## config.mk

```make
export PLATFORM = asap7
export DESIGN_NAME = fifo_flex
export DESIGN_NICKNAME = d
export VERILOG_FILES = /design/src/rtl/fifo_pkg.sv /design/src/rtl/fifo_flex_mem.sv /design/src/rtl/fifo_flex.sv
export SDC_FILE = /design/constraint.sdc
export NUM_CORES = 1
export LEC_CHECK = 0
export ABC_AREA = 1
export BUFFER_PORTS_ARGS = -buffer_cell BUFx2_ASAP7_75t_R
export CAP_MARGIN = 20
export CORE_ASPECT_RATIO = 0.75
export CORE_MARGIN = 1
export CORE_UTILIZATION = 25
export CORNER = TC
export CTS_CLUSTER_SIZE = 16
export DETAILED_ROUTE_END_ITERATION = 12
export PLACE_DENSITY_LB_ADDON = 0.05
export SLEW_MARGIN = 15
export SYNTH_ARGS = -nofsm -noshare
export SYNTH_HDL_FRONTEND = slang
export SYNTH_SLANG_ARGS = --single-unit
```

## constraint.sdc

```tcl
# times in ps, capacitances in fF
create_clock -name clk -period 460 [get_ports clk]
set_input_delay 69 -clock clk [delete_from_list [all_inputs] [get_ports clk]]
set_output_delay 69 -clock clk [all_outputs]
set_load 5 [all_outputs]
```

## src/rtl/fifo_pkg.sv

```systemverilog
// -----------------------------------------------------------------------------
// fifo_pkg
// Shared definitions for the flexible FIFO used as the TX/RX buffer between
// the SPI shift engine and the user-side logic.
//   fifo_mode_e : read-path mode (registered read or first-word-fall-through)
//   ptr_width() : pointer width for a given depth (address bits + wrap bit)
//   SPI_*       : default geometry for the SPI TX/RX instances
// -----------------------------------------------------------------------------
package fifo_pkg;

    typedef enum int {
        FIFO_STD  = 0,
        FIFO_FWFT = 1
    } fifo_mode_e;

    // Pointers carry one extra bit so full and empty can be told apart.
    function automatic int ptr_width(input int depth);
        return $clog2(depth) + 1;
    endfunction

    localparam int SPI_FIFO_WIDTH     = 8;
    localparam int SPI_FIFO_DEPTH     = 8;
    localparam int SPI_TX_MODE        = int'(FIFO_STD);
    localparam int SPI_RX_MODE        = int'(FIFO_FWFT);
    localparam int SPI_FIFO_AF_THRESH = SPI_FIFO_DEPTH - 2;
    localparam int SPI_FIFO_AE_THRESH = 1;

endpackage

```

## src/rtl/fifo_flex_mem.sv

```systemverilog
// -----------------------------------------------------------------------------
// fifo_flex_mem
// Simple dual-port storage for fifo_flex. One synchronous write port and one
// read port that is either synchronous (registered, BRAM-friendly) or
// asynchronous (LUTRAM-style), chosen by ASYNC_READ.
//   clk      : clock
//   wr_en    : write strobe
//   wr_addr  : write address
//   wr_data  : write data
//   rd_en    : read strobe (synchronous mode only)
//   rd_addr  : read address
//   rd_data  : read data (registered or combinational)
// Contents are never reset.
// -----------------------------------------------------------------------------
module fifo_flex_mem #(
    parameter int WIDTH      = 8,
    parameter int DEPTH      = 8,
    parameter int ADDR_W     = $clog2(DEPTH),
    parameter bit ASYNC_READ = 1'b0
) (
    input  logic              clk,
    input  logic              wr_en,
    input  logic [ADDR_W-1:0] wr_addr,
    input  logic [WIDTH-1:0]  wr_data,
    input  logic              rd_en,
    input  logic [ADDR_W-1:0] rd_addr,
    output logic [WIDTH-1:0]  rd_data
);

    logic [WIDTH-1:0] mem_q [DEPTH];

    always_ff @(posedge clk) begin
        if (wr_en) begin
            mem_q[wr_addr] <= wr_data;
        end
    end

    generate
        if (ASYNC_READ) begin : g_async_rd
            assign rd_data = mem_q[rd_addr];
            // Read strobe has no meaning for a combinational read port.
            logic unused_rd_en;
            assign unused_rd_en = rd_en;
        end else begin : g_sync_rd
            logic [WIDTH-1:0] rd_data_q;
            always_ff @(posedge clk) begin
                if (rd_en) begin
                    rd_data_q <= mem_q[rd_addr];
                end
            end
            assign rd_data = rd_data_q;
        end
    endgenerate

endmodule

```

## src/rtl/fifo_flex.sv

```systemverilog
// -----------------------------------------------------------------------------
// fifo_flex
// Parametrised synchronous FIFO with optional first-word-fall-through read,
// occupancy count, almost-full/almost-empty flags and sticky error flags.
//   clk, rst     : clock, asynchronous active-high reset
//   writeData    : word to push          writeEn : push request
//   readEn       : pop request (acknowledge in FWFT mode)
//   readData     : popped word (FWFT=0) or head word (FWFT=1)
//   errClr       : clears overflow/underflow
//   full, empty, almostFull, almostEmpty, count : occupancy status
//   overflow     : sticky, push attempted while full
//   underflow    : sticky, pop attempted while empty
// Status outputs are decoded from the pointer registers, so they follow an
// accepted push/pop one cycle after the accepting edge.
// -----------------------------------------------------------------------------
module fifo_flex
    import fifo_pkg::*;
#(
    parameter int WIDTH     = 8,
    parameter int DEPTH     = 8,
    parameter int FWFT      = 0,
    parameter int AF_THRESH = DEPTH - 2,
    parameter int AE_THRESH = 1
) (
    input  logic                     clk,
    input  logic                     rst,
    input  logic [WIDTH-1:0]         writeData,
    input  logic                     writeEn,
    input  logic                     readEn,
    output logic [WIDTH-1:0]         readData,
    input  logic                     errClr,
    output logic                     full,
    output logic                     empty,
    output logic                     almostFull,
    output logic                     almostEmpty,
    output logic [$clog2(DEPTH):0]   count,
    output logic                     overflow,
    output logic                     underflow
);

    localparam int ADDR_W = $clog2(DEPTH);
    localparam int PTR_W  = ptr_width(DEPTH);
    localparam bit FWFT_MODE = (FWFT == int'(FIFO_FWFT));

    // Elaboration-time parameter checks.
    generate
        if (DEPTH < 2 || (DEPTH & (DEPTH - 1)) != 0) begin : g_bad_depth
            $error("fifo_flex: DEPTH must be a power of two >= 2");
        end
        if (AF_THRESH < 1 || AF_THRESH > DEPTH) begin : g_bad_af
            $error("fifo_flex: AF_THRESH out of range 1..DEPTH");
        end
        if (AE_THRESH < 0 || AE_THRESH > DEPTH - 1) begin : g_bad_ae
            $error("fifo_flex: AE_THRESH out of range 0..DEPTH-1");
        end
        if (FWFT != int'(FIFO_STD) && FWFT != int'(FIFO_FWFT)) begin : g_bad_mode
            $error("fifo_flex: FWFT must be 0 or 1");
        end
    endgenerate

    localparam logic [PTR_W-1:0] DEPTH_C = PTR_W'(DEPTH);
    localparam logic [PTR_W-1:0] AF_C    = PTR_W'(AF_THRESH);
    localparam logic [PTR_W-1:0] AE_C    = PTR_W'(AE_THRESH);

    logic [PTR_W-1:0] wr_ptr_q, wr_ptr_d;
    logic [PTR_W-1:0] rd_ptr_q, rd_ptr_d;
    logic             overflow_q, overflow_d;
    logic             underflow_q, underflow_d;
    logic [PTR_W-1:0] count_w;
    logic             push_ok;
    logic             pop_ok;
    logic [WIDTH-1:0] mem_rdata;

    // Occupancy: pointer difference modulo 2*DEPTH.
    assign count_w     = wr_ptr_q - rd_ptr_q;
    assign count       = count_w;
    assign full        = (count_w == DEPTH_C);
    assign empty       = (count_w == '0);
    assign almostFull  = (count_w >= AF_C);
    assign almostEmpty = (count_w <= AE_C);

    assign push_ok = writeEn && !full;
    assign pop_ok  = readEn && !empty;

    always_comb begin
        wr_ptr_d = wr_ptr_q;
        rd_ptr_d = rd_ptr_q;
        if (push_ok) begin
            wr_ptr_d = wr_ptr_q + PTR_W'(1);
        end
        if (pop_ok) begin
            rd_ptr_d = rd_ptr_q + PTR_W'(1);
        end
    end

    // Sticky errors; a new error in the same cycle as errClr wins.
    always_comb begin
        overflow_d  = (writeEn && full) || (overflow_q && !errClr);
        underflow_d = (readEn && empty) || (underflow_q && !errClr);
    end

    always_ff @(posedge clk or posedge rst) begin
        if (rst) begin
            wr_ptr_q    <= '0;
            rd_ptr_q    <= '0;
            overflow_q  <= 1'b0;
            underflow_q <= 1'b0;
        end else begin
            wr_ptr_q    <= wr_ptr_d;
            rd_ptr_q    <= rd_ptr_d;
            overflow_q  <= overflow_d;
            underflow_q <= underflow_d;
        end
    end

    assign overflow  = overflow_q;
    assign underflow = underflow_q;

    // A push never targets the head slot while it holds live data (that would
    // require full, and pushes are rejected when full), so there is no
    // read/write collision on the memory.
    fifo_flex_mem #(
        .WIDTH      (WIDTH),
        .DEPTH      (DEPTH),
        .ADDR_W     (ADDR_W),
        .ASYNC_READ (FWFT_MODE)
    ) u_mem (
        .clk     (clk),
        .wr_en   (push_ok),
        .wr_addr (wr_ptr_q[ADDR_W-1:0]),
        .wr_data (writeData),
        .rd_en   (pop_ok),
        .rd_addr (rd_ptr_q[ADDR_W-1:0]),
        .rd_data (mem_rdata)
    );

    generate
        if (FWFT_MODE) begin : g_fwft
            // Head word straight from the memory; forced to zero while empty
            // so reset shows readData = 0 without a separate register.
            assign readData = empty ? '0 : mem_rdata;
        end else begin : g_std
            // The memory read register carries no reset (keeps it inferable as
            // block RAM). rd_valid marks whether it has been loaded since
            // reset, giving readData = 0 out of reset, asynchronously.
            logic rd_valid_q, rd_valid_d;

            always_comb begin
                rd_valid_d = rd_valid_q || pop_ok;
            end

            always_ff @(posedge clk or posedge rst) begin
                if (rst) begin
                    rd_valid_q <= 1'b0;
                end else begin
                    rd_valid_q <= rd_valid_d;
                end
            end

            assign readData = rd_valid_q ? mem_rdata : '0;
        end
    endgenerate

endmodule

```

Yosys cells after proc, flatten, opt, wreduce, memory -nomap -nowiden
Memories as Yosys holds them, arrays and structs flattened. A register that Yosys moved wholly into a read port is not among the register bits.
Index checks and enable logic that the tools add are counted.

operators by class
  add/subtract/negate cells = 3
  reduce and logical (&&, ||, !) cells = 13
  magnitude comparators = 2
  equal/unequal tests = 1
  muxes and demuxes = 3

operators with widths
  cell                                                 number
  adder 4 x 1 -> 4 bit, second input constant          2
  2-to-1 mux 8 bit                                     1
  logical AND 1 bit                                    6
  equality test 4 bit, second input constant           1
  >= comparator 4 x 3 -> 1 bit, second input constant  1
  <= comparator 4 x 1 -> 1 bit, second input constant  1
  zero test 4 bit                                      1
  subtractor 4 bit                                     1
  zero test 1 bit                                      3
  logical OR 1 bit                                     3
  2-to-1 mux 1 bit                                     2

storage, ports and cells
  bits in writable memories = 64
  memories kept = 1
  register bits after elaboration = 11
  input port bits = 13
  word-level logic and storage cells = 28

memories
  name         depth  width  rd ports  clocked after memory_dff  write ports  RTL line             source
  u_mem.mem_q  8      8      1         1                         1            fifo_flex_mem.sv:30  logic [WIDTH-1:0] mem_q [DEPTH];

Logic depth before layout (Yosys ltp)
Gate-level depths: netlist of run 1.

  depth in word-level cells = 6
  depth in mapped cells = 13
  mapped depth without buffers = 11

Modules after synthesis
Synthesis of run 1 repeated with hierarchy kept, for this count alone.

second synthesis, totals
  cells, all modules = 536
  area, all modules = 71.850 um^2

modules (own cells, without submodules)
  module         instances  cells each  area each (um^2)  seq. area each (um^2)
  fifo_flex_mem  1          405         54.762            20.995
  fifo_flex      1          131         17.088            4.170

Worst setup path after synthesis of run 1
Ideal clock, no wire load.

  kind = register to register
  from = reg rd_ptr_q[0]
  to = reg wr_ptr_q[3]
  clock period less this slack = 382.9 ps
  arrival = 355.8 ps
  setup slack = 77.1 ps
  data required time = 432.8 ps
  buffers on the path = 1
  cell stages (with the launch flop) = 11
  cells stage by stage = DFFASRHQNx1 BUFx6f INVx3 NAND2x2 FAx1 XNOR2x2 NAND2x2 AOI21x1 NOR2x2 NAND2x2 XOR2x1

on the way
  word-level cells in the longest chain between the ends = 4

ends and longest elaborated chain
  what                      RTL line          source
  start: declaration        fifo_flex.sv:66   logic [PTR_W-1:0] rd_ptr_q, rd_ptr_d;
  start signal: assignment  fifo_flex.sv:110  rd_ptr_q <= rd_ptr_d;
  subtractor 4 bit          fifo_flex.sv:75   assign count_w = wr_ptr_q - rd_ptr_q;
  equality test 4 bit       fifo_flex.sv:77   assign full = (count_w == DEPTH_C);
  named net full            fifo_flex.sv:32   output logic full,
  zero test 1 bit           fifo_flex.sv:82   assign push_ok = writeEn && !full;
  logical AND 1 bit         fifo_flex.sv:82
  end signal: assignment    fifo_flex.sv:109  wr_ptr_q <= wr_ptr_d;
  end: declaration          fifo_flex.sv:65   logic [PTR_W-1:0] wr_ptr_q, wr_ptr_d;

The timed path passes the listed nets, and every way through them passes these cells.
A chain may end at the register's enable or synchronous reset.

Worst setup path in the final report of run 1
  from = reg rd_ptr_q[0]
  to = out almostFull

on the way
  word-level cells in the longest chain between the ends = 2

ends and longest elaborated chain
  what                          RTL line         source
  subtractor 4 bit              fifo_flex.sv:75
  >= comparator 4 x 3 -> 1 bit  fifo_flex.sv:79  assign almostFull = (count_w >= AF_C);
  end: declaration              fifo_flex.sv:34  output logic almostFull,

No other way between the ends.

==> results of run 1 <==
-- through the flow --
| step | util [%] | instances | worst slack, ps | hold slack [ps] |
|---|---|---|---|---|
| 2_1_floorplan | - | 541 | 77.1 | 49.4 |
| 3_3_place_gp | 26.7 | 657 | 44.1 | 51.8 |
| 3_5_place_dp | 26.7 | 657 | 48.7 | 52.0 |
| 4_1_cts | 27.3 | 671 | 9.18 | 21.7 |
| 5_1_grt | 27.3 | 672 | 7.48 | 18.9 |
| 6_report | 27.3 | 672 | 30.6 | 24.4 |
-- report_power, final --
part	switching (mW)	total (mW)	internal, mW
registers	0.0794	0.481	0.401
logic	0.543	0.893	0.350
clock network	0.0733	0.134	0.0604
total	0.696	1.51	0.812
-- worst reg2reg max path, delay by kind of cell, from the launching register on --
| kind | cells | stage delay (ps) |
|---|---|---|
| compound gates | 2 | 45 |
| xor+xnor | 1 | 50 |
| fa+ha+maj | 1 | 35 |
| buf+inv | 3 | 103 |
| flops | 1 | 100 |
| simple gates | 3 | 59 |
-- worst max-delay path by stage --
stage,endpoint,cells after the start,from,slack (ps)
floorplan,wr_ptr_q[3],10,rd_ptr_q[0],77
global placement,u_mem.mem_q[5][3],9,wr_ptr_q[1],44
detailed placement,u_mem.mem_q[5][1],9,wr_ptr_q[1],49
CTS,full,6,wr_ptr_q[1],9
global route,almostFull,8,rd_ptr_q[0],7
finish,almostFull,8,rd_ptr_q[0],31
-- registers in the layout (all words and copies together), names as in the netlist --
signal and cells:
wr_ptr_q 4, overflow 1, g_std.rd_valid_q 1, rd_ptr_q 4, underflow 1, u_mem.rd_data 8, u_mem.mem_q 64
-- synthesized netlist by cell type (2+ instances only) --
library cell and n:
AND3x1 2, AND2x2 4, BUFx12f 2, BUFx4f 2, BUFx2 25, NAND2x2 14, NAND2x1 58, XOR2x2 8
INVx1 58, XOR2x1 2, BUFx6f 9, NAND3x2 10, OAI21x1 59, AOI21x1 2, OR3x1 16, NOR2x1 20
NAND3x1 24, AO21x1 115, DFFHQNx1 72, BUFx3 2, DFFASRHQNx1 11, NOR2x2 3, NOR3x2 2
-- logic make-up (layout without fill, tap and decap cells) --
family,Yosys count,in the layout,synth area share [%]
AO/OA/AOI/OAI,179,179,25.0
XOR/XNOR,11,11,2.55
flip-flops,83,83,35.8
buffers and inverters,102,127,9.84
other,1,11,0.0622
adder cells (fa/ha/maj),1,1,0.290
AND/OR/NAND/NOR,154,154,26.5
-- cell usage in the layout, fill, tap and decap left out, types with 11 or more instances in the layout --
| master | count |
|---|---|
| OAI21x1 | 59 |
| NAND3x1 | 24 |
| OR3x1 | 16 |
| NAND2x1 | 58 |
| TIEHIx1 | 11 |
| DFFHQNx1 | 72 |
| NOR2x1 | 20 |
| AO21x1 | 115 |
| INVx1 | 58 |
| BUFx2 | 31 |
| DFFASRHQNx1 | 11 |
| BUFx3 | 19 |
| NAND2x2 | 14 |
-- cell type report --
| type | count | area (um^2) | share of cell area, % |
|---|---|---|---|
| clock inverters | 1 | 0.0729 | 0.0965 |
| multi-input cells | 345 | 38.2 | 50.6 |
| inverters | 62 | 2.86 | 3.78 |
| flip-flops and latches | 83 | 25.2 | 33.3 |
| tie cells | 11 | 0.481 | 0.637 |
| well taps | 106 | 3.09 | 4.09 |
| repair buffers | 51 | 4.14 | 5.48 |
| clock buffers | 13 | 1.52 | 2.01 |
-- metal layers --
metal / global-route usage (%) / wire length, um / vias to the layer above
M2: 13.6 / 755 / 2497
M4: 1.71 / 55 / 23
M3: 11.5 / 790 / 90
M1: - / - / 1767
M6: 0 / 0 / 0
M7: 0 / 0 / -
M5: 1.08 / 22 / 0
==> reports/summary.txt, run 1 <==
=================================================================================
Quantity of I/O buffers inserted on ports ..........................           30
Part of the cycle the worst path needs .............................        93.4%
HPWL reported at the end of detailed placement .....................      1210 um
Achievable Freq ....................................................     2330 MHz
Status ............................................................. complete, no violations
Hold-fix buffers, CTS ..............................................            0
R2R cell count .....................................................           10
Global-route total usage across every layer ........................        5.74%
Number of buffers on the longest clock path ........................            2
Filler instances ...................................................         1292
Slew @ Worst Pin ...................................................       215 ps
Max-cap viol count .................................................            0
Number of register bits inferred by synthesis ......................           83
Slew Limit Fails ...................................................            0
Mean post-synth cell area ..........................................   0.133 um^2
Mapped cell area ...................................................    70.4 um^2
Vias/cell ..........................................................         6.51
Clock latency of the later-clocked register in the worst-skew pair .        67 ps
Total of warnings raised by yosys ..................................            1
Initial Utilization ................................................        25.4%
CP dominant cell by count ..........................................      NAND2x1
Post-Syn Instances .................................................          531
Per-cell routed wire length ........................................      2.42 um
Area fraction of the dominant cell type after synthesis ............        29.8%
Number of sinks on the clock net ...................................           83
Count of endpoints failing hold in the final timing report .........            0
Final setup TNS ....................................................         0 ps
Drt drc ............................................................            0
Crit-path cells .................................................... INVx3 -> BUFx3 -> AOI22x1 -> OAI21x1 -> NAND2x1 -> NAND2x1 -> AO21x1 -> BUFx2
Placeable core area ................................................     277 um^2
Most common flop cell mapped by yosys ..............................     DFFHQNx1
Final estimated routing congestion in global placement .............        0.539
Cell type with the largest total area after synthesis ..............     DFFHQNx1
H-tree Lvls ........................................................            3
Register-to-register setup slack ...................................        52 ps
Element type at the critical path end .............................. primary output
Standard-cell rows .................................................           53
Total global routing overflow ......................................            0
Largest incremental delay on the critical path .....................        77 ps
Setup Skew .........................................................      5.25 ps
Count of vias placed by the detailed router ........................         4377
Clock slew seen by the registers of the worst setup and hold paths .        24 ps
Die X ..............................................................      21.4 um
Crit path buffers/inverters ........................................            3
First-pass GRT wire length .........................................      2450 um
Ratio of cells with drive above 1 in the final layout ..............        19.6%
Cell family with most CP delay ..................................... buffers and inverters
Headroom to the max-slew limit .....................................        32.9%
Overall routed net length ..........................................      1620 um
Post-layout instance area ..........................................    75.6 um^2
Ys async rst share .................................................        13.3%
Gates resized, CTS repair ..........................................            0
Minimum clock period ...............................................       429 ps
Top-level port count ...............................................           31
Number of global-route vias before repair ..........................         4223
Reg-to-Reg End .....................................................  wr_ptr_q[2]
Yosys cell types ...................................................           34
Drt pass-1 iters ...................................................            3
Path category of the worst min-delay check ......................... input pin to asynchronous set/reset pin
Number of DRC markers in iteration 0 ...............................           46
Crit Path Max Fanout ...............................................           33
Maximum vdd ir drop ................................................      6080 uV
Crit Path Category ................................................. flop to primary output
Post-CTS repair timing setup buffer count ..........................            0
RR Startpoint ......................................................  wr_ptr_q[1]
Largest net degree at the start of global routing ..................           36
Post-route total power .............................................      1.51 mW
Die outline area ...................................................     353 um^2
Leakage Power ......................................................      54.0 nW
Floorplan die height ...............................................      16.5 um
Number of nets with antenna violations after detailed routing ......            0
CP max stage cell ..................................................  DFFASRHQNx1
Crit path DAT ......................................................       360 ps
Cell area power density ............................................ 20000 mW/mm^2
Ant. Diodes ........................................................            0
Clock root cell ....................................................        BUFx4
Worst setup SP type ................................................         flop
RSZ-0062 raised after global routing ...............................           no
Relative area change from synthesis to final layout ................        7.37%
Required time of the critical path .................................       391 ps
Clock tree from TritonCTS ..........................................        built
Largest cells by area after synthesis .............................. DFFHQNx1, AO21x1, OAI21x1
Total clock buffers created by CTS .................................            9
Post-place instance area ...........................................    73.9 um^2
Sequential cell area fraction in the yosys report ..................        35.8%
Number of nets in the layout .......................................          577
Total of endpoints with negative setup slack in the final report ...            0
=================================================================================
Note: power is estimated with default switching activity, not from simulation.
==> inputs of run 2 (changes only) <==
Settings changed: BUFFER_PORTS_ARGS -buffer_cell BUFx2_ASAP7_75t_R to unset, DONT_BUFFER_PORTS set to 1.
Clock period 460 ps to 480 ps, I/O delays scaled along.
==> run 2 against run 1 <==
  * Clock-buffer cell count up 1
  * Die area unchanged
  * Combinational power down 7.4%
  * First-iteration DRC count down 4.3%
  * Non-clock buffer count down 30
  * Register-to-register slack better by 19 ps
  * Global-route usage up 0.12 points
  * Critical path depth down 2
  * Cell area down 2.3%
  * Largest cell class unchanged
==> reports/summary.txt, run 2 (synthesized netlist as in run 1, its figures left out) <==
==================================================================================
Status .............................................................. complete, no violations
Die outline area ....................................................     353 um^2
Gates resized, CTS repair ...........................................            0
Placeable core area .................................................     277 um^2
Total clock buffers created by CTS ..................................            9
Hold-fix buffers, CTS ...............................................            0
Worst hold slack across all endpoints ...............................      6.81 ps
Setup Skew ..........................................................      4.30 ps
Crit path DAT .......................................................       367 ps
Number of buffers on the longest clock path .........................            2
Total global routing overflow .......................................            0
Crit Path Category .................................................. flop to primary output
Number of nets with antenna violations after detailed routing .......            0
Part of the cycle the worst path needs ..............................        91.5%
Clock slew seen by the registers of the worst setup and hold paths ..        26 ps
Largest net degree at the start of global routing ...................           36
Crit Path Max Fanout ................................................            6
Drt pass-1 iters ....................................................            2
Clock latency of the later-clocked register in the worst-skew pair ..        66 ps
Drt drc .............................................................            0
Ant. Diodes .........................................................            0
Number of sinks on the clock net ....................................           83
Clock tree from TritonCTS ...........................................        built
Ratio of cells with drive above 1 in the final layout ...............        15.4%
Count of vias placed by the detailed router .........................         4359
Number of global-route vias before repair ...........................         4037
Flip-flop count of the largest register, all copies and words added .           64
Vias/cell ...........................................................         6.77
Final estimated routing congestion in global placement ..............        0.519
Leakage Power .......................................................      52.2 nW
Quantity of I/O buffers inserted on ports ...........................            0
First-pass GRT wire length ..........................................      2490 um
Worst setup SP type .................................................         flop
HPWL reported at the end of detailed placement ......................      1200 um
Maximum vdd ir drop .................................................      5540 uV
Slew @ Worst Pin ....................................................       211 ps
Total of endpoints with negative setup slack in the final report ....            0
Initial Utilization .................................................        25.4%
H-tree Lvls .........................................................            3
Multi-input gate area in the final layout ...........................    38.2 um^2
Post-CTS repair timing setup buffer count ...........................            0
Count of endpoints failing hold in the final timing report ..........            0
RSZ-0062 raised after global routing ................................           no
Floorplan die height ................................................      16.5 um
Top library cells by usage in the layout, fill and taps aside ....... AO21x1, DFFHQNx1, OAI21x1
Post-layout instance count excluding filler cells ...................          644
Clock root cell .....................................................        BUFx4
Global-route total usage across every layer .........................        5.86%
Relative area change from synthesis to final layout .................        4.87%
Number of DRC markers in iteration 0 ................................           44
Required time of the critical path ..................................       408 ps
Number of nets in the layout ........................................          547
Placed Cells incl. Taps .............................................          628
Headroom to the max-slew limit ......................................        34.2%
Per-cell routed wire length .........................................      2.55 um
Slew Limit Fails ....................................................            0
Cell area power density ............................................. 19500 mW/mm^2
Die X ...............................................................      21.4 um
Path category of the worst min-delay check .......................... input pin to flop
Top register by number of flip-flops ................................  u_mem.mem_q
Standard-cell rows ..................................................           53
Achievable Freq .....................................................     2280 MHz
Sequential Area .....................................................    25.2 um^2
Most common cell after layout, fill and taps aside ..................       AO21x1
Final setup TNS .....................................................         0 ps
Filler instances ....................................................         1255
Element type at the critical path end ............................... primary output
Fraction of the core area covered by cells at the end of the flow ...        26.7%
Minimum clock period ................................................       439 ps
Overall routed net length ...........................................      1640 um
Max-cap viol count ..................................................            0
Top-level port count ................................................           31
==================================================================================
==> run 2: cell count changes in the layout (fill, tap and decap cells not counted) <==
cell    before  now
BUFx4f       1    2
BUFx2       31    1
BUFx10       2    1
INVx3        2    3
BUFx24       0    1
==> run 2: per-layer routing <==
layer	track usage, %	up-vias	wire [um]
M1	-	1709	-
M2	14.4	2516	764
M3	11.1	108	774
M4	1.92	26	78
M5	1.25	0	27
M6	0	0	0
M7	0	-	0
==> run 2: power breakdown <==
group | internal, mW | total (mW) | switching [mW] | leakage (nW)
clock | 0.0744 | 0.149 | 0.0749 | 2.59
combinational | 0.318 | 0.827 | 0.509 | 31.2
sequential | 0.384 | 0.462 | 0.0780 | 18.4
==> run 2: cell type report <==
class	count	area share, %
clock inverters	2	0.198
repair buffers	21	2.65
inverters	62	3.87
clock buffers	14	2.53
flip-flops and latches	83	34.1
multi-input cells	345	51.8
well taps	106	4.19
tie cells	11	0.652
==> run 2: path summary, 6_finish.rpt <==
kind,from,end,slack [ps],depth (start not counted)
min in group asynchronous,rst,wr_ptr_q[0],10,1
max reg2reg,wr_ptr_q[1],u_mem.mem_q[2][2],71,9
min reg2reg,u_mem.mem_q[6][5],u_mem.mem_q[6][5],52,1
max in group asynchronous,rst,g_std.rd_valid_q,447,1
min,readEn,underflow,7,1
max,wr_ptr_q[1],full,41,6
==> run 2: critical path: stages, from the launching register on <==
cell	delay (ps)
DFFASRHQNx1	99
INVx4	26
FAx1	33
XNOR2x2	50
NAND2x2	19
AOI21x1	33
BUFx3	38
==> run 2: through the flow <==
step           cell area, um^2  power, mW  setup WS, ps
3_5_place_dp              71.8       1.32          68.0
2_1_floorplan             70.8       1.22          97.1
5_1_grt                   73.8       1.51          20.5
6_report                  73.8       1.44          41.0
3_3_place_gp              71.8       1.32          70.5
4_1_cts                   73.8       1.46          33.9
==> inputs of run 3 (changes only) <==
Settings changed: RECOVER_POWER set to 100.
==> run 3 against run 2 <==
  * Clock skew barely moved
  * Final cell count stayed put
  * Critical path depth is 2 higher
  * Routed wire length up 0.30%
  * Core utilization shrank 0.35 points
  * Sequential cell count did not move
  * Register-to-register slack worse by 34 ps
  * Global-route usage unchanged
  * Fmax shrank 0.90%
  * Critical endpoint is now wr_ptr_q[1]
  * Largest power group unchanged
==> reports/summary.txt, run 3 (synthesized netlist as in run 1, its figures left out) <==
==================================================================================
Number of global-route vias before repair ...........................         4037
Most common cell after layout, fill and taps aside ..................       AO21x1
Multi-input gate area in the final layout ...........................    37.5 um^2
Max-cap viol count ..................................................            0
Uppermost metal layer occupied by signal nets .......................           M5
Crit Path Category .................................................. flop to flop
Drt drc .............................................................            0
Number of sinks on the clock net ....................................           83
Element type at the critical path end ...............................         flop
Clock slew seen by the registers of the worst setup and hold paths ..        27 ps
Worst setup SP type .................................................         flop
Achievable Freq .....................................................     2260 MHz
M4 wire length ......................................................        73 um
Total clock buffers created by CTS ..................................            9
Final setup TNS .....................................................         0 ps
Per-cell routed wire length .........................................      2.56 um
Initial Utilization .................................................        25.4%
Largest net degree at the start of global routing ...................           36
PnR worst setup slack ...............................................      37.0 ps
Setup Skew ..........................................................      4.34 ps
Top-level port count ................................................           31
Worst hold slack across all endpoints ...............................      6.87 ps
Ant. Diodes .........................................................            0
Slew @ Worst Pin ....................................................       246 ps
Top register by number of flip-flops ................................  u_mem.mem_q
Hold-fix buffers, CTS ...............................................            0
Overall routed net length ...........................................      1650 um
HPWL reported at the end of detailed placement ......................      1200 um
Standard-cell rows ..................................................           53
Number of nets in the layout ........................................          547
Drt pass-1 iters ....................................................            2
Total global routing overflow .......................................            0
Path category of the worst min-delay check .......................... input pin to flop
Ratio of cells with drive above 1 in the final layout ...............        14.1%
Die outline area ....................................................     353 um^2
Quantity of I/O buffers inserted on ports ...........................            0
Minimum clock period ................................................       443 ps
Number of DRC markers in iteration 0 ................................           50
Die X ...............................................................      21.4 um
Number of buffers on the longest clock path .........................            2
Crit path DAT .......................................................       496 ps
Placeable core area .................................................     277 um^2
Floorplan die height ................................................      16.5 um
RSZ-0062 raised after global routing ................................           no
Relative area change from synthesis to final layout .................        3.48%
Post-layout instance count excluding filler cells ...................          644
Cell area power density ............................................. 19500 mW/mm^2
Post-layout instance area ...........................................    72.8 um^2
Clock latency of the later-clocked register in the worst-skew pair ..        66 ps
Gates resized, CTS repair ...........................................            0
Flip-flop count of the largest register, all copies and words added .           64
Top library cells by usage in the layout, fill and taps aside ....... AO21x1, DFFHQNx1, NAND2x1, OAI21x1, INVx1
Leakage Power .......................................................      51.2 nW
Post-placement setup slack ..........................................      68.0 ps
Post-place instance area ............................................    71.8 um^2
Fraction of the core area covered by cells at the end of the flow ...        26.3%
First-pass GRT wire length ..........................................      2490 um
M3 wire length ......................................................       776 um
Placed Cells incl. Taps .............................................          628
Count of endpoints failing hold in the final timing report ..........            0
Sum of routed wire segments on M2 ...................................       771 um
Post-route total power ..............................................      1.42 mW
Number of nets with antenna violations after detailed routing .......            0
Crit Path Max Fanout ................................................            8
Global-route total usage across every layer .........................        5.86%
Part of the cycle the worst path needs ..............................        92.3%
Filler instances ....................................................         1261
H-tree Lvls .........................................................            3
Clock tree from TritonCTS ...........................................        built
Sequential Area .....................................................    25.2 um^2
Post-CTS repair timing setup buffer count ...........................            0
Slew Limit Fails ....................................................            0
Final estimated routing congestion in global placement ..............        0.519
Count of vias placed by the detailed router .........................         4332
Status .............................................................. complete, no violations
Vias/cell ...........................................................         6.73
Headroom to the max-slew limit ......................................        23.2%
Total of endpoints with negative setup slack in the final report ....            0
Maximum vdd ir drop .................................................      5220 uV
Clock root cell .....................................................        BUFx4
Required time of the critical path ..................................       533 ps
==================================================================================
==> run 3: final timing paths <==
path | startpoint | end | slack, ps | cells after the start
min | readEn | underflow | 7 | 1
max in group asynchronous | rst | g_std.rd_valid_q | 447 | 1
max | wr_ptr_q[1] | wr_ptr_q[1] | 37 | 8
min reg2reg | u_mem.mem_q[6][5] | u_mem.mem_q[6][5] | 52 | 1
max reg2reg | wr_ptr_q[1] | wr_ptr_q[1] | 37 | 8
min in group asynchronous | rst | wr_ptr_q[0] | 9 | 1
==> run 3: area by class of cell <==
type	instances	share of cell area, %
Clock buffer	14	2.56
Clock inverter	2	0.200
Inverter	62	3.92
Multi-Input combinational cell	345	51.5
Sequential cell	83	34.6
Tap cell	106	4.24
Tie cell	11	0.661
Timing Repair Buffer	21	2.40
==> run 3: report_power, final <==
group          total, mW  internal (mW)  switching, mW
sequential         0.462          0.384         0.0780
combinational      0.808          0.308          0.500
clock              0.150         0.0744         0.0751
total               1.42          0.766          0.653
==> run 3: metal layers <==
| metal | track usage (%) | vias to the layer above |
|---|---|---|
| M1 | - | 1714 |
| M2 | 14.4 | 2492 |
| M3 | 11.1 | 100 |
| M4 | 1.92 | 26 |
| M5 | 1.25 | 0 |
| M6 | 0 | 0 |
| M7 | 0 | - |
==> run 3: worst max-delay path, stage by stage, from the launching register on <==
cell	delay, ps
DFFASRHQNx1	99
INVx4	29
FAx1	28
XNOR2x2	41
NAND2x2	16
AOI21x1	35
NOR3x1	75
BUFx2	62
XOR2x2	40
